$ cat src/rtl/seg7_pkg.sv
// seg7_pkg: shared 7-segment definitions.
//   seg_t      - 7-bit segment vector, bit order g..a (bit 6 = g, bit 0 = a)
//   SEG_BLANK  - all segments off (active-low)
//   HEX7       - hex digit 0..F to active-low segment pattern
//   hex7()     - nibble to segment pattern lookup
package seg7_pkg;

   typedef logic [6:0] seg_t;

   localparam seg_t SEG_BLANK = 7'h7F;

   // Active-low patterns, index = nibble value.
   localparam seg_t HEX7 [16] = '{
      7'h40, 7'h79, 7'h24, 7'h30,   // 0 1 2 3
      7'h19, 7'h12, 7'h02, 7'h78,   // 4 5 6 7
      7'h00, 7'h10, 7'h08, 7'h03,   // 8 9 A b
      7'h46, 7'h21, 7'h06, 7'h0E    // C d E F
   };

   function automatic seg_t hex7(input logic [3:0] nibble);
      return HEX7[nibble];
   endfunction

endpackage

$ cat src/rtl/seg7_scan.sv
// seg7_scan: multiplexed N-digit hex display driver.
// Ports:
//   clk, rst_n   clock, synchronous active-low reset
//   disp         value to show, DIGITS nibbles, nibble 0 on dig[0]
//   ss           segments g..a, active-low, registered
//   dig          digit selects, active-low one-hot, registered
// Each digit slot lasts SCAN_DIV clocks. ss/dig are loaded once, in the first
// clock of a slot, so a display change appears from the next slot onward.
// Build option: define LEADING_ZERO_BLANK_EN to blank leading zero digits
// (digit 0 always shows).
module seg7_scan
   import seg7_pkg::*;
#(
   parameter int DIGITS   = 4,
   parameter int SCAN_DIV = 50000
) (
   input  logic                  clk,
   input  logic                  rst_n,
   input  logic [4*DIGITS-1:0]   disp,
   output logic [6:0]            ss,
   output logic [DIGITS-1:0]     dig
);

   localparam int DW = 4 * DIGITS;
   localparam int CW = $clog2(SCAN_DIV);
   localparam int IW = (DIGITS > 1) ? $clog2(DIGITS) : 1;

   logic [CW-1:0]     scan_cnt;
   logic [IW-1:0]     scan_idx;
   logic [3:0]        nibble;
   logic [DIGITS-1:0] upper_nz;   // upper_nz[k]: nibble k or any above is non-zero
   logic              blank;
   seg_t              seg_next;

   genvar gi;
   generate
      for (gi = 0; gi < DIGITS; gi++) begin : g_upper
         assign upper_nz[gi] = |disp[DW-1:4*gi];
      end
   endgenerate

   assign nibble = disp[4*int'(scan_idx) +: 4];

`ifdef LEADING_ZERO_BLANK_EN
   assign blank = (scan_idx != '0) && !upper_nz[scan_idx];
`else
   assign blank = 1'b0;
`endif

   assign seg_next = blank ? SEG_BLANK : hex7(nibble);

   always_ff @(posedge clk) begin
      if (!rst_n) begin
         scan_cnt <= '0;
         scan_idx <= '0;
         ss       <= SEG_BLANK;
         dig      <= '1;
      end else begin
         if (scan_cnt == CW'(SCAN_DIV - 1)) begin
            scan_cnt <= '0;
            scan_idx <= (scan_idx == IW'(DIGITS - 1)) ? '0 : scan_idx + 1'b1;
         end else begin
            scan_cnt <= scan_cnt + 1'b1;
         end
         // First clock of a slot: index has just moved, latch select and segments.
         if (scan_cnt == '0) begin
            dig <= ~(DIGITS'(1) << scan_idx);
            ss  <= seg_next;
         end
      end
   end

endmodule

$ cat src/rtl/seg7_fifo_viewer.sv
// seg7_fifo_viewer: data generator -> synchronous FIFO -> display register ->
// multiplexed hex 7-segment display.
// Ports:
//   clk, rst_n   clock, synchronous active-low reset
//   en_tick      one-clk enable; qualifies push and pop
//   gen_en       push request (level)
//   rd_en        pop request (level)
//   ss, dig      active-low segments (g..a) and digit selects
//   usedw        FIFO occupancy 0..DEPTH
//   full, empty  occupancy flags (registered)
//   drop         one-clk pulse when a push is requested while full
// Generator: GEN_MODE=0 incrementing counter, GEN_MODE=1 Galois LFSR (POLY mask).
// Build option: LEADING_ZERO_BLANK_EN (see seg7_scan).
module seg7_fifo_viewer
   import seg7_pkg::*;
#(
   parameter int          DIGITS   = 4,
   parameter int          DEPTH    = 16,
   parameter int          GEN_MODE = 0,
   parameter int unsigned POLY     = 32'h0000_B400,
   parameter int          SCAN_DIV = 50000
) (
   input  logic                     clk,
   input  logic                     rst_n,
   input  logic                     en_tick,
   input  logic                     gen_en,
   input  logic                     rd_en,
   output logic [6:0]               ss,
   output logic [DIGITS-1:0]        dig,
   output logic [$clog2(DEPTH):0]   usedw,
   output logic                     full,
   output logic                     empty,
   output logic                     drop
);

   localparam int             DW       = 4 * DIGITS;
   localparam int             AW       = $clog2(DEPTH);
   localparam logic [DW-1:0]  POLY_W   = DW'(POLY);
   localparam logic [DW-1:0]  GEN_SEED = (GEN_MODE == 1) ? DW'(1) : '0;

   logic [DW-1:0] mem [DEPTH];
   logic [AW-1:0] wr_ptr;
   logic [AW-1:0] rd_ptr;
   logic [AW:0]   usedw_reg;
   logic [AW:0]   usedw_next;
   logic          full_reg;
   logic          empty_reg;
   logic          drop_reg;
   logic [DW-1:0] gen_reg;
   logic [DW-1:0] gen_next;
   logic [DW-1:0] disp_reg;
   logic          push;
   logic          pop;

   // A push while full stays blocked even when a pop frees a slot on the same tick.
   assign push = en_tick & gen_en & ~full_reg;
   assign pop  = en_tick & rd_en  & ~empty_reg;

   generate
      if (GEN_MODE == 1) begin : g_lfsr
         assign gen_next = gen_reg[0] ? ((gen_reg >> 1) ^ POLY_W) : (gen_reg >> 1);
      end else begin : g_count
         assign gen_next = gen_reg + 1'b1;
      end
   endgenerate

   always_comb begin
      usedw_next = usedw_reg;
      case ({push, pop})
         2'b10:   usedw_next = usedw_reg + 1'b1;
         2'b01:   usedw_next = usedw_reg - 1'b1;
         default: usedw_next = usedw_reg;
      endcase
   end

   // Storage has no reset so it maps onto block RAM.
   always_ff @(posedge clk) begin
      if (push) begin
         mem[wr_ptr] <= gen_reg;
      end
   end

   always_ff @(posedge clk) begin
      if (!rst_n) begin
         wr_ptr    <= '0;
         rd_ptr    <= '0;
         usedw_reg <= '0;
         full_reg  <= 1'b0;
         empty_reg <= 1'b1;
         drop_reg  <= 1'b0;
         gen_reg   <= GEN_SEED;
         disp_reg  <= '0;
      end else begin
         drop_reg <= en_tick & gen_en & full_reg;
         if (push) begin
            wr_ptr  <= wr_ptr + 1'b1;
            gen_reg <= gen_next;
         end
         if (pop) begin
            rd_ptr   <= rd_ptr + 1'b1;
            disp_reg <= mem[rd_ptr];
         end
         usedw_reg <= usedw_next;
         full_reg  <= (usedw_next == (AW+1)'(DEPTH));
         empty_reg <= (usedw_next == '0);
      end
   end

   assign usedw = usedw_reg;
   assign full  = full_reg;
   assign empty = empty_reg;
   assign drop  = drop_reg;

   seg7_scan #(
      .DIGITS   (DIGITS),
      .SCAN_DIV (SCAN_DIV)
   ) u_scan (
      .clk   (clk),
      .rst_n (rst_n),
      .disp  (disp_reg),
      .ss    (ss),
      .dig   (dig)
   );

endmodule
$ cat config.mk
export PLATFORM = asap7
export DESIGN_NAME = seg7_fifo_viewer
export DESIGN_NICKNAME = d
export VERILOG_FILES = /design/src/rtl/seg7_pkg.sv /design/src/rtl/seg7_scan.sv /design/src/rtl/seg7_fifo_viewer.sv
export SDC_FILE = /design/constraint.sdc
export NUM_CORES = 1
export LEC_CHECK = 0
export BUFFER_PORTS_ARGS = -buffer_cell BUFx2_ASAP7_75t_R
export CAP_MARGIN = 5
export CORE_ASPECT_RATIO = 0.5
export CORE_UTILIZATION = 45
export CORNER = TC
export CTS_CLUSTER_SIZE = 24
export DETAILED_ROUTE_END_ITERATION = 8
export SYNTH_ARGS = -nofsm -noshare
export SYNTH_HDL_FRONTEND = slang
export SYNTH_SLANG_ARGS = --single-unit
export TNS_END_PERCENT = 5
$ cat constraint.sdc
# times in ps, capacitances in fF
create_clock -name clk -period 930 [get_ports clk]
set_input_delay 0 -clock clk [delete_from_list [all_inputs] [get_ports clk]]
set_output_delay 0 -clock clk [all_outputs]
set_load 0.5 [all_outputs]
; ---- Yosys cells after proc, flatten, opt, wreduce, memory -nomap -nowiden
; Memory sizes are Yosys's and may differ from the RTL's. A register that Yosys moved wholly into a read port is not among the register bits.
; Index checks and enable logic that the tools add are counted.
[op_classes]
mux = 4
n_reduce_logical = 5
shifts = 2
n_bitwise = 10
eq_ne = 5
n_addsub = 7
[ops]
columns = cell, count
row1 = "adder 16 x 1 -> 16 bit, second input constant", 2
row2 = "== test 16 bit, second input constant", 1
row3 = zero test 16 bit, 1
row4 = variable part select 16 x 5 -> 4 bit, 1
row5 = one-hot mux 5 bit (2 select lines), 1
row6 = "adder 4 x 1 -> 4 bit, second input constant", 2
row7 = "adder 5 x 1 -> 5 bit, second input constant", 1
row8 = AND 1 bit, 5
row9 = "== test 5 bit, second input constant", 1
row10 = zero test 5 bit, 1
row11 = NOT 4 -> 5 bit, 1
row12 = "subtractor 5 x 1 -> 5 bit, second input constant", 1
row13 = "== test 2 bit, second input constant", 2
row14 = NOT 4 bit, 1
row15 = "left shift 1 x 2 -> 4 bit, first input constant", 1
row16 = NOT 1 bit, 3
row17 = "adder 2 x 1 -> 2 bit, second input constant", 1
row18 = "== test 2 x 1 -> 1 bit, second input constant", 1
row19 = zero test 1 bit, 2
row20 = two-way mux 1 bit, 2
row21 = two-way mux 2 bit, 1
row22 = OR reduction 2 bit, 1
[word_totals]
output_inout_bits = 19
rom_bits = 112
ram_bits = 256
mem_count = 2
register_bits = 54
in_bits = 5
elab_cells = 45
[mem_list]
columns = memory, words, word_bits, rd, rd_ports_with_merged_regs, wr, line_no
row1 = mem, 16, 16, 1, 1, 1, seg7_fifo_viewer.sv:41  ; logic [DW-1:0] mem [DEPTH];
row2 = (name not given), 16, 7, 1, 1, 0, seg7_pkg.sv:21  ; return HEX7[nibble];

; ---- Logic depth before layout (Yosys ltp)
; Gate-level depths: netlist (run 1).
[depth]
word_depth = 5
depth_mapped = 13

; ---- Modules after synthesis
; A second synthesis (run 1) with hierarchy kept.
[unflattened]
cells_unflattened = 1772
area_unflattened_um2 = 231.224
[modules_own_cells]
columns = module, cells_each, seq_area_each_um2, area_each_um2, instances
row1 = seg7_fifo_viewer, 1577, 88.646, 207.473, 1
row2 = seg7_scan, 195, 8.456, 23.751, 1

; ---- Least setup slack after synthesis (run 1)
; Ideal clock, no wire load.
[synth_path]
path_type = register to register
startpoint = register empty_reg (netlist: empty)
endpoint = register empty_reg (netlist: empty)
t_required_ps = 909.3
arrival_ps = 361.9
synth_period_minus_slack_ps = 382.6
path_slack_ps = 547.4
path_stages_with_launch = 12
setup_ps = 20.7
cell_sequence = DFFHQNx1 > AND3x1 > BUFx2 > BUFx2 > AND2x2 > FAx1 > INVx1 > AND4x1 > AO21x1 > XNOR2x2 > OR3x1 > AOI21x1
[synth_between]
elab_chain_cells = 5
[synth_rtl]
columns = element, line_no
row1 = "start, declared", seg7_fifo_viewer.sv:47  ; logic empty_reg;
row2 = "start signal, assigned", seg7_fifo_viewer.sv:105  ; empty_reg <= (usedw_next == '0);
row3 = NOT 1 bit (*), seg7_fifo_viewer.sv:57  ; assign pop = en_tick & rd_en & ~empty_reg;
row4 = AND 1 bit (*), seg7_fifo_viewer.sv:57
row5 = == test 2 x 1 -> 1 bit / == test 2 bit (equally long branches), seg7_fifo_viewer.sv:69  ; case ({push, pop})
row6 = one-hot mux 5 bit (2 select lines) (*), seg7_fifo_viewer.sv:69
row7 = zero test 5 bit (*), seg7_fifo_viewer.sv:105
; Every way passes the cells marked *; elsewhere a longest branch is shown, timed or not.
; A chain may end at the register's enable or synchronous reset.

==> summary.json, run 1 <==
{
  "antenna_violating_nets_post_route": {"value": 0},
  "path_class": {"value": "reg -> reg"},
  "ys_async_sr_fraction": {"value": 0},
  "total_switching_power": {"value": 230, "unit": "uW"},
  "postSynth.topFlopCell": {"value": "DFFHQNx1_ASAP7_75t_R"},
  "overflow": {"value": 0},
  "crit_path_max_incr_delay": {"value": 95, "unit": "ps"},
  "clock_latency": {"value": 90, "unit": "ps"},
  "io_buffers": {"value": 23},
  "required": {"value": 1009, "unit": "ps"},
  "ctsHoldBuffers": {"value": 11},
  "grt_pass1_vias": {"value": 13413},
  "cellPowerDensity": {"value": 3920, "unit": "nW/um^2"},
  "post_route_design_area": {"value": 239, "unit": "um^2"},
  "end_kind": {"value": "flop"},
  "worst_hold_path.num_cells": {"value": 4},
  "synth.yosys.warnings": {"value": 1},
  "fmax": {"value": 2110, "unit": "MHz"},
  "top_level_ports": {"value": 24},
  "pin_count_of_the_biggest_net_entering_global_routing": {"value": 141},
  "status": {"value": "finished clean"},
  "critical_path_arrival": {"value": 554, "unit": "ps"},
  "chipWidth": {"value": 34.2, "unit": "um"},
  "placed_cells": {"value": 1876},
  "largest_register_ffs": {"value": 256},
  "worst-slew-pin-transition": {"value": 259, "unit": "ps"},
  "crit_path_cell_trace": {"value": "BUFx10 > BUFx24 > OA211x2 > OR3x1 > AND3x1 > OR3x1 > OA211x2"},
  "yosys.area.top_type_share": {"value": 0.415},
  "area_of_the_die": {"value": 620, "unit": "um^2"},
  "routedWlPerCell": {"value": 2.54, "unit": "um"},
  "ctsRootBufferMaster": {"value": "BUFx8_ASAP7_75t_R"},
  "finalCriticalPeriod": {"value": 475, "unit": "ps"},
  "timing.critical_path.slowest_stage_cell": {"value": "DFFHQNx3_ASAP7_75t_R"},
  "report.final.hold_viol_count": {"value": 0},
  "timing.hold.worst.class": {"value": "in -> reg"},
  "post_synthesis_instance_area": {"value": 234, "unit": "um^2"},
  "switching_share": {"value": 0.246},
  "gp_congestion": {"value": 0.537},
  "share_seq_of_total_power": {"value": 0.535},
  "synthToLayoutAreaGrowth": {"value": 2.11, "unit": "%"},
  "postSynthNetCount": {"value": 1848},
  "cts-root-to-sink-buffers": {"value": 3},
  "cts.clk_slew.worst_paths": {"value": 17, "unit": "ps"},
  "grt_pass1_wl": {"value": 7.41, "unit": "mm"},
  "p_leak": {"value": 0.236, "unit": "uW"},
  "num-fill-cells": {"value": 2587},
  "dr_total_vias": {"value": 15493},
  "internal-power": {"value": 705, "unit": "uW"},
  "post-route-period-util": {"value": 0.510},
  "synth.yosys.seq_area_share": {"value": 0.415},
  "power_frac_comb": {"value": 0.136},
  "peakVddDrop": {"value": 2.27, "unit": "mV"},
  "detailed_placer_s_ending_hpwl": {"value": 2.99, "unit": "mm"},
  "htree_num_levels": {"value": 1},
  "crit_fanout": {"value": 101},
  "placement_rows": {"value": 59},
  "cts-resized-gates": {"value": 0},
  "critical-path-top-delay-family": {"value": "compound AO/OA/AOI/OAI gates"},
  "layout_skew": {"value": 8.58, "unit": "ps"},
  "placed_area": {"value": 230, "unit": "um^2"},
  "start_kind": {"value": "flop"},
  "slew_viol_final": {"value": 0},
  "final_wirelength": {"value": 4.87, "unit": "mm"},
  "clkPwrFrac": {"value": 0.329},
  "maxSlewHeadroom": {"value": 0.190},
  "drtIter0Drc": {"value": 352},
  "synth_seq_cells": {"value": 333},
  "ys_types": {"value": 35},
  "synth.top_cells.by_area": {"value": "DFFHQNx1_ASAP7_75t_R, NAND2x1_ASAP7_75t_R, AOI21x1_ASAP7_75t_R"},
  "stdcell_count": {"value": 1919},
  "avgSynthCellArea": {"value": 0.127, "unit": "um^2"},
  "largest-register": {"value": "mem"},
  "setup_total_negative_slack": {"value": 0, "unit": "ps"},
  "antenna_cells_inserted": {"value": 0},
  "tritoncts_num_sinks": {"value": 333},
  "final_setup_violation_count": {"value": 0},
  "cts_tree": {"value": "built"},
  "final_nets": {"value": 1766},
  "path_buf_inv": {"value": 2},
  "cts-buffers-inserted": {"value": 18},
  "postCtsSetupRepairBufs": {"value": 0},
  "synthCells": {"value": 1842},
  "unrepaired_setup_endpoints_after_global_routing": {"value": "no"},
  "viasPerCell": {"value": 8.07},
  "die_height": {"value": 18.1, "unit": "um"},
  "drt_pre_antenna_iters": {"value": 4},
  "floorplan.core_area": {"value": 513, "unit": "um^2"},
  "drc": {"value": 0},
  "starting_density": {"value": 0.456},
  "worstRegToRegCells": {"value": 7},
  "share_of_cells_above_drive_strength_1": {"value": 0.244},
  "netlist.top_cell.by_area": {"value": "DFFHQNx1_ASAP7_75t_R"},
  "number_of_gates_on_the_worst_path_with_buffers_counted": {"value": 7},
  "max_cap_viol_count": {"value": 0},
  "grt_usage": {"value": 0.0927}
}
worst min-delay path: cells and delay by family:
| kind | cells | cell delay (ps) |
|---|---|---|
| buf+inv | 3 | 89 |
| simple gates | 1 | 17 |
cell families after synthesis:
logic type | count (synthesis) | synth area share
compound gates | 475 | 0.230
xor+xnor | 18 | 0.0124
fa+ha+maj | 1 | 0.000873
buf+inv | 339 | 0.0842
flops | 333 | 0.415
simple gates | 676 | 0.257
final cells by class:
type                    instances  area (um^2)  share of cell area
clock buffers                  30         7.26              0.0304
clock inverters                 1       0.0729            0.000305
inverters                     181         7.93              0.0332
multi-input cells            1170          117               0.490
flip-flops and latches        333         97.1               0.407
well taps                     148         4.32              0.0181
repair buffers                 56         4.99              0.0209
stage by stage:
step | utilization | total power [uW] | hold slack, ps | worst slack, ps
2_1_floorplan | - | 628 | 3.59 | 547
3_3_place_gp | 0.449 | 641 | 32.8 | 481
3_5_place_dp | 0.449 | 642 | 33.1 | 478
4_1_cts | 0.465 | 939 | 3.85 | 475
5_1_grt | 0.465 | 958 | 6.96 | 452
6_report | 0.465 | 936 | 6.54 | 455
per-layer routing:
layer | up-vias | wire (um) | track usage
M7 | - | 0 | 0
M6 | 0 | 0 | 0
M5 | 0 | 49 | 0.00778
M4 | 49 | 340 | 0.0176
M3 | 615 | 2200 | 0.177
M2 | 8779 | 2290 | 0.249
M1 | 6050 | - | -
power by group through the flow:
stage                     combinational, uW  sequential (uW)  clock, uW
final                                   127              500        308
after global routing                    134              502        322
after CTS                               127              502        311
after detailed placement                126              516          0
after global placement                  125              516          0
after floorplan                         117              511          0
cell usage in the layout, fill, tap and decap left out, drive strengths merged, types with 9 or more instances in the layout:
cell type	instances
OAI21	11
XNOR2	10
NOR2	11
OR2	15
INV	182
AND2	46
OA211	153
AO21	29
DFFHQN	333
AND3	215
OR3	107
AND4	9
AOI21	166
NAND2	256
OA21	104
BUF	86
synthesized netlist by cell type (9+ instances only):
library cell	n
DFFHQNx1_ASAP7_75t_R	333
NAND2x1_ASAP7_75t_R	256
AND3x1_ASAP7_75t_R	214
INVx1_ASAP7_75t_R	181
AOI21x1_ASAP7_75t_R	166
OA211x2_ASAP7_75t_R	153
BUFx2_ASAP7_75t_R	145
OR3x1_ASAP7_75t_R	107
OA21x2_ASAP7_75t_R	104
AND2x2_ASAP7_75t_R	45
AO21x1_ASAP7_75t_R	29
OR2x2_ASAP7_75t_R	15
BUFx3_ASAP7_75t_R	12
OAI21x1_ASAP7_75t_R	11
NOR2x1_ASAP7_75t_R	10
AND4x1_ASAP7_75t_R	9
XNOR2x2_ASAP7_75t_R	9
path summary, 6_finish.rpt:
| check | startpoint | to | slack [ps] |
|---|---|---|---|
| hold reg to reg | mem[1][2]$_DFFE_PP_ | mem[1][2]$_DFFE_PP_ | 53 |
| setup reg to reg | rd_ptr[0]$_SDFFE_PN0P_ | disp_reg[7]$_SDFFE_PN0P_ | 455 |
| hold / removal | rst_n | u_scan.dig[2]$_SDFFE_PN1P_ | 7 |
| setup / recovery | rd_ptr[0]$_SDFFE_PN0P_ | disp_reg[7]$_SDFFE_PN0P_ | 455 |
No activity file was read; power rests on OpenSTA's default activity.
==> inputs of run 2 (changes only) <==
--- a/config.mk
+++ b/config.mk
@@ -5,6 +5,7 @@
 export SDC_FILE = /design/constraint.sdc
 export NUM_CORES = 1
 export LEC_CHECK = 0
+export ABC_AREA = 1
 export BUFFER_PORTS_ARGS = -buffer_cell BUFx2_ASAP7_75t_R
 export CAP_MARGIN = 5
 export CORE_ASPECT_RATIO = 0.5
==> constraint.sdc (replaced) <==
# times in ps, capacitances in fF
create_clock -name clk -period 393 [get_ports clk]
set_input_delay 0 -clock clk [delete_from_list [all_inputs] [get_ports clk]]
set_output_delay 0 -clock clk [all_outputs]
set_load 0.5 [all_outputs]
==> run 2 against run 1 <==
Against the previous run: clock-buffer cell count shrank 8; final area shrank 4.5%; fmax increased by 28%; hold slack got worse by 2.3 ps; global-route usage grew 0.42 points; combinational power increased by 69%; critical path type unchanged; highest routed layer unchanged.
==> summary.json, run 2 <==
{
  "stdcell_count": {"value": 1804, "change": "-6.0%"},
  "layout_common_cells": {"value": "AO21x1_ASAP7_75t_R, DFFHQNx1_ASAP7_75t_R, NOR2x1_ASAP7_75t_R"},
  "largest_register_ffs": {"value": 256, "change": "unchanged"},
  "holdCritStartpoint": {"value": "gen_en"},
  "postSynth.topFlopCell": {"value": "DFFHQNx1_ASAP7_75t_R"},
  "r2r_start": {"value": "full$_SDFF_PN0_"},
  "ys_types": {"value": 37, "change": "+5.7%"},
  "fmax": {"value": 2700, "unit": "MHz", "change": "+28%"},
  "slew_viol_final": {"value": 0, "change": "unchanged"},
  "end_kind": {"value": "flop"},
  "setup_ws": {"value": 23.0, "unit": "ps", "change": "-432 ps"},
  "viasPerCell": {"value": 8.10, "change": "+0.36%"},
  "cts-buffers-inserted": {"value": 18, "change": "unchanged"},
  "r2r_setup_slack": {"value": 23, "unit": "ps", "change": "-432 ps"},
  "worstReg2RegEnd": {"value": "mem[13][7]$_DFFE_PP_"},
  "synth-xor-area-share": {"value": 0.00659, "change": "-0.00582"},
  "required": {"value": 474, "unit": "ps", "change": "-535 ps"},
  "critical_path_arrival": {"value": 451, "unit": "ps", "change": "-103 ps"},
  "largest-register": {"value": "mem"},
  "chipWidth": {"value": 33.4, "unit": "um", "change": "-2.6%"},
  "finalCriticalPeriod": {"value": 370, "unit": "ps", "change": "-105 ps"},
  "netlist.top_cell.by_area": {"value": "DFFHQNx1_ASAP7_75t_R"},
  "maxSlewHeadroom": {"value": 0.364, "change": "+0.174"},
  "tritoncts_num_sinks": {"value": 333, "change": "unchanged"},
  "drc": {"value": 0, "change": "unchanged"},
  "max_cap_viol_count": {"value": 0, "change": "unchanged"},
  "io_buffers": {"value": 23, "change": "unchanged"},
  "synth_comb_area_leader": {"value": "compound AO/OA/AOI/OAI gates"},
  "floorplan.core_area": {"value": 482, "unit": "um^2", "change": "-6.0%"},
  "grt_pass1_wl": {"value": 7.30, "unit": "mm", "change": "-1.5%"},
  "placement_rows": {"value": 57, "change": "-3.4%"},
  "postCtsSetupRepairBufs": {"value": 0, "change": "unchanged"},
  "drt_pre_antenna_iters": {"value": 4, "change": "unchanged"},
  "final_common_cell": {"value": "AO21x1_ASAP7_75t_R"},
  "whs_endpoint": {"value": "gen_reg[0]$_SDFFE_PN0P_"},
  "drtIter0Drc": {"value": 322, "change": "-8.5%"},
  "grt_pass1_vias": {"value": 13050, "change": "-2.7%"},
  "top_layer": {"value": "M5"},
  "num-fill-cells": {"value": 2336, "change": "-9.7%"},
  "htree_num_levels": {"value": 1, "change": "unchanged"},
  "synth_simple_gate_area_share": {"value": 0.202, "change": "-0.0551"},
  "area_of_the_die": {"value": 590, "unit": "um^2", "change": "-4.9%"},
  "place_worst_setup_slack": {"value": 55.8, "unit": "ps", "change": "-422 ps"},
  "placed_cells": {"value": 1763, "change": "-6.0%"},
  "yosys.area.top_type_share": {"value": 0.439, "change": "+0.0236"},
  "post_route_design_area": {"value": 228, "unit": "um^2", "change": "-4.5%"},
  "final_setup_violation_count": {"value": 0, "change": "unchanged"},
  "ys_async_sr_fraction": {"value": 0, "change": "unchanged"},
  "synth_most_common_cell": {"value": "AO21x1_ASAP7_75t_R"},
  "start_kind": {"value": "flop"},
  "top_level_ports": {"value": 24, "change": "unchanged"},
  "status": {"value": "finished clean"},
  "pin_count_of_the_biggest_net_entering_global_routing": {"value": 79, "change": "-44%"},
  "share_of_cells_above_drive_strength_1": {"value": 0.173, "change": "-0.0711"},
  "cts.clk_slew.worst_paths": {"value": 18, "unit": "ps", "change": "about the same"},
  "cts-root-to-sink-buffers": {"value": 3, "change": "unchanged"},
  "ctsRootBufferMaster": {"value": "BUFx8_ASAP7_75t_R"},
  "synth_seq_cells": {"value": 333, "change": "unchanged"},
  "timing.hold.worst.class": {"value": "in -> reg"},
  "post-route-period-util": {"value": 0.941, "change": "+0.431"},
  "worst-slew-pin-transition": {"value": 204, "unit": "ps", "change": "-55.6 ps"},
  "worstRegToRegCells": {"value": 8, "change": "+1"},
  "cellPowerDensity": {"value": 8880, "unit": "nW/um^2", "change": "+130%"},
  "final_nets": {"value": 1661, "change": "-5.9%"},
  "postSynthNetCount": {"value": 1700, "change": "-8.0%"},
  "synthToLayoutAreaGrowth": {"value": 3.00, "unit": "%"},
  "worst_hold_path.num_cells": {"value": 6, "change": "+2"},
  "grt_usage": {"value": 0.0969, "change": "+0.00416"},
  "synthAdderAreaFrac": {"value": 0.000923, "change": "+0.0000496"},
  "antenna_violating_nets_post_route": {"value": 0, "change": "unchanged"},
  "synth.yosys.seq_area_share": {"value": 0.439, "change": "+0.0236"},
  "peakVddDrop": {"value": 3.69, "unit": "mV", "change": "+63%"},
  "setup_total_negative_slack": {"value": 0, "unit": "ps", "change": "unchanged"},
  "cts_tree": {"value": "built"},
  "antenna_cells_inserted": {"value": 0, "change": "unchanged"},
  "layout_skew": {"value": 9.76, "unit": "ps", "change": "+1.18 ps"},
  "avgSynthCellArea": {"value": 0.131, "unit": "um^2", "change": "+2.9%"},
  "routedWlPerCell": {"value": 2.70, "unit": "um", "change": "+6.3%"},
  "synth_compound_area_frac": {"value": 0.289, "change": "+0.0588"},
  "synthCells": {"value": 1694, "change": "-8.0%"},
  "gp_congestion": {"value": 0.561, "change": "+4.5%"},
  "starting_density": {"value": 0.459, "change": "+0.00297"},
  "synth.top_cells.by_area": {"value": "DFFHQNx1_ASAP7_75t_R, AO21x1_ASAP7_75t_R, NOR2x1_ASAP7_75t_R"},
  "m4RoutedLength": {"value": 519, "unit": "um", "change": "+53%"},
  "placed_area": {"value": 220, "unit": "um^2", "change": "-4.4%"},
  "synth.yosys.warnings": {"value": 1, "change": "unchanged"},
  "final_wirelength": {"value": 4.87, "unit": "mm", "change": "-0.10%"},
  "post_synthesis_instance_area": {"value": 221, "unit": "um^2", "change": "-5.4%"},
  "p_leak": {"value": 0.222, "unit": "uW", "change": "-6.2%"},
  "clock_latency": {"value": 93, "unit": "ps", "change": "+2 ps"},
  "wl_m3": {"value": 2.16, "unit": "mm", "change": "-1.9%"},
  "die_height": {"value": 17.7, "unit": "um", "change": "-2.4%"},
  "overflow": {"value": 0, "change": "unchanged"},
  "report.final.hold_viol_count": {"value": 0, "change": "unchanged"},
  "path_class": {"value": "reg -> reg"},
  "detailed_placer_s_ending_hpwl": {"value": 2.91, "unit": "mm", "change": "-2.5%"},
  "crit_fanout": {"value": 32, "change": "-68%"},
  "dr_total_vias": {"value": 14617, "change": "-5.7%"},
  "synth_top_cells_by_count": {"value": "AO21x1_ASAP7_75t_R, DFFHQNx1_ASAP7_75t_R, NOR2x1_ASAP7_75t_R, OA21x2_ASAP7_75t_R, BUFx2_ASAP7_75t_R"},
  "wl_m2": {"value": 2.13, "unit": "mm", "change": "-6.9%"},
  "unrepaired_setup_endpoints_after_global_routing": {"value": "no"}
}
==> run 2: routing by layer <==
metal / vias to the layer above / GRT usage
M4: 53 / 0.0233
M3: 860 / 0.183
M2: 8095 / 0.256
M6: 0 / 0
M5: 0 / 0.00955
M1: 5609 / -
M7: - / 0
==> run 2: cell families after synthesis <==
kind of cell,Yosys count
compound gates,666
simple gates,474
flops,333
buf+inv,211
xor+xnor,9
fa+ha+maj,1
==> run 2: worst max-delay path by stage <==
stage                                    startpoint                         to  slack [ps]  depth (start not counted)
floorplan                           full$_SDFF_PN0_        usedw[4]$_SDFF_PN0_          66                         11
global placement                    full$_SDFF_PN0_        usedw[4]$_SDFF_PN0_          58                         11
detailed placement  u_scan.scan_idx[0]$_SDFFE_PN0P_  u_scan.ss[3]$_SDFFE_PN1P_          56                          9
global route                        full$_SDFF_PN0_           empty$_SDFF_PN1_          10                         12
CTS                                 full$_SDFF_PN0_           empty$_SDFF_PN1_          24                         12
finish                              full$_SDFF_PN0_       mem[13][7]$_DFFE_PP_          23                          8
==> run 2: worst max-delay path, cell delays in order (launching register included) <==
cell and delay (ps):
DFFHQNx1_ASAP7_75t_R 57, AND3x4_ASAP7_75t_R 32, BUFx2_ASAP7_75t_R 43, INVx6_ASAP7_75t_R 20, OR2x2_ASAP7_75t_R 36, NOR2x1_ASAP7_75t_R 32
AND3x4_ASAP7_75t_R 68, NOR2x1_ASAP7_75t_R 24, AO21x1_ASAP7_75t_R 25
==> run 2: where the power goes <==
group	total (uW)	switching (uW)	internal [uW]
sequential	1130	39.5	1090
combinational	215	107	108
clock	678	349	329
total	2020	495	1530
==> run 2: repair_timing <==
item	CTS	global route
hold endpoints to repair	47	0
hold buffers	15	0
endpoints found under the setup margin	0	0
resized for setup	0	0
==> run 2: metrics by stage <==
| stage | util | hold slack (ps) | total power, uW |
|---|---|---|---|
| 2_1_floorplan | - | 27.2 | 1350 |
| 3_3_place_gp | 0.456 | 41.2 | 1370 |
| 3_5_place_dp | 0.456 | 42.8 | 1380 |
| 4_1_cts | 0.473 | 1.08 | 2030 |
| 5_1_grt | 0.473 | 2.47 | 2070 |
| 6_report | 0.473 | 4.25 | 2020 |
==> run 2: final cells by class <==
type	instances	area, um^2	area share
multi-input combinational	1150	110	0.484
sequential	333	97.1	0.426
clock buffer	22	5.99	0.0263
timing repair buffer	66	5.51	0.0242
tap	143	4.17	0.0183
inverter	86	3.97	0.0174
clock inverter	4	0.846	0.00371
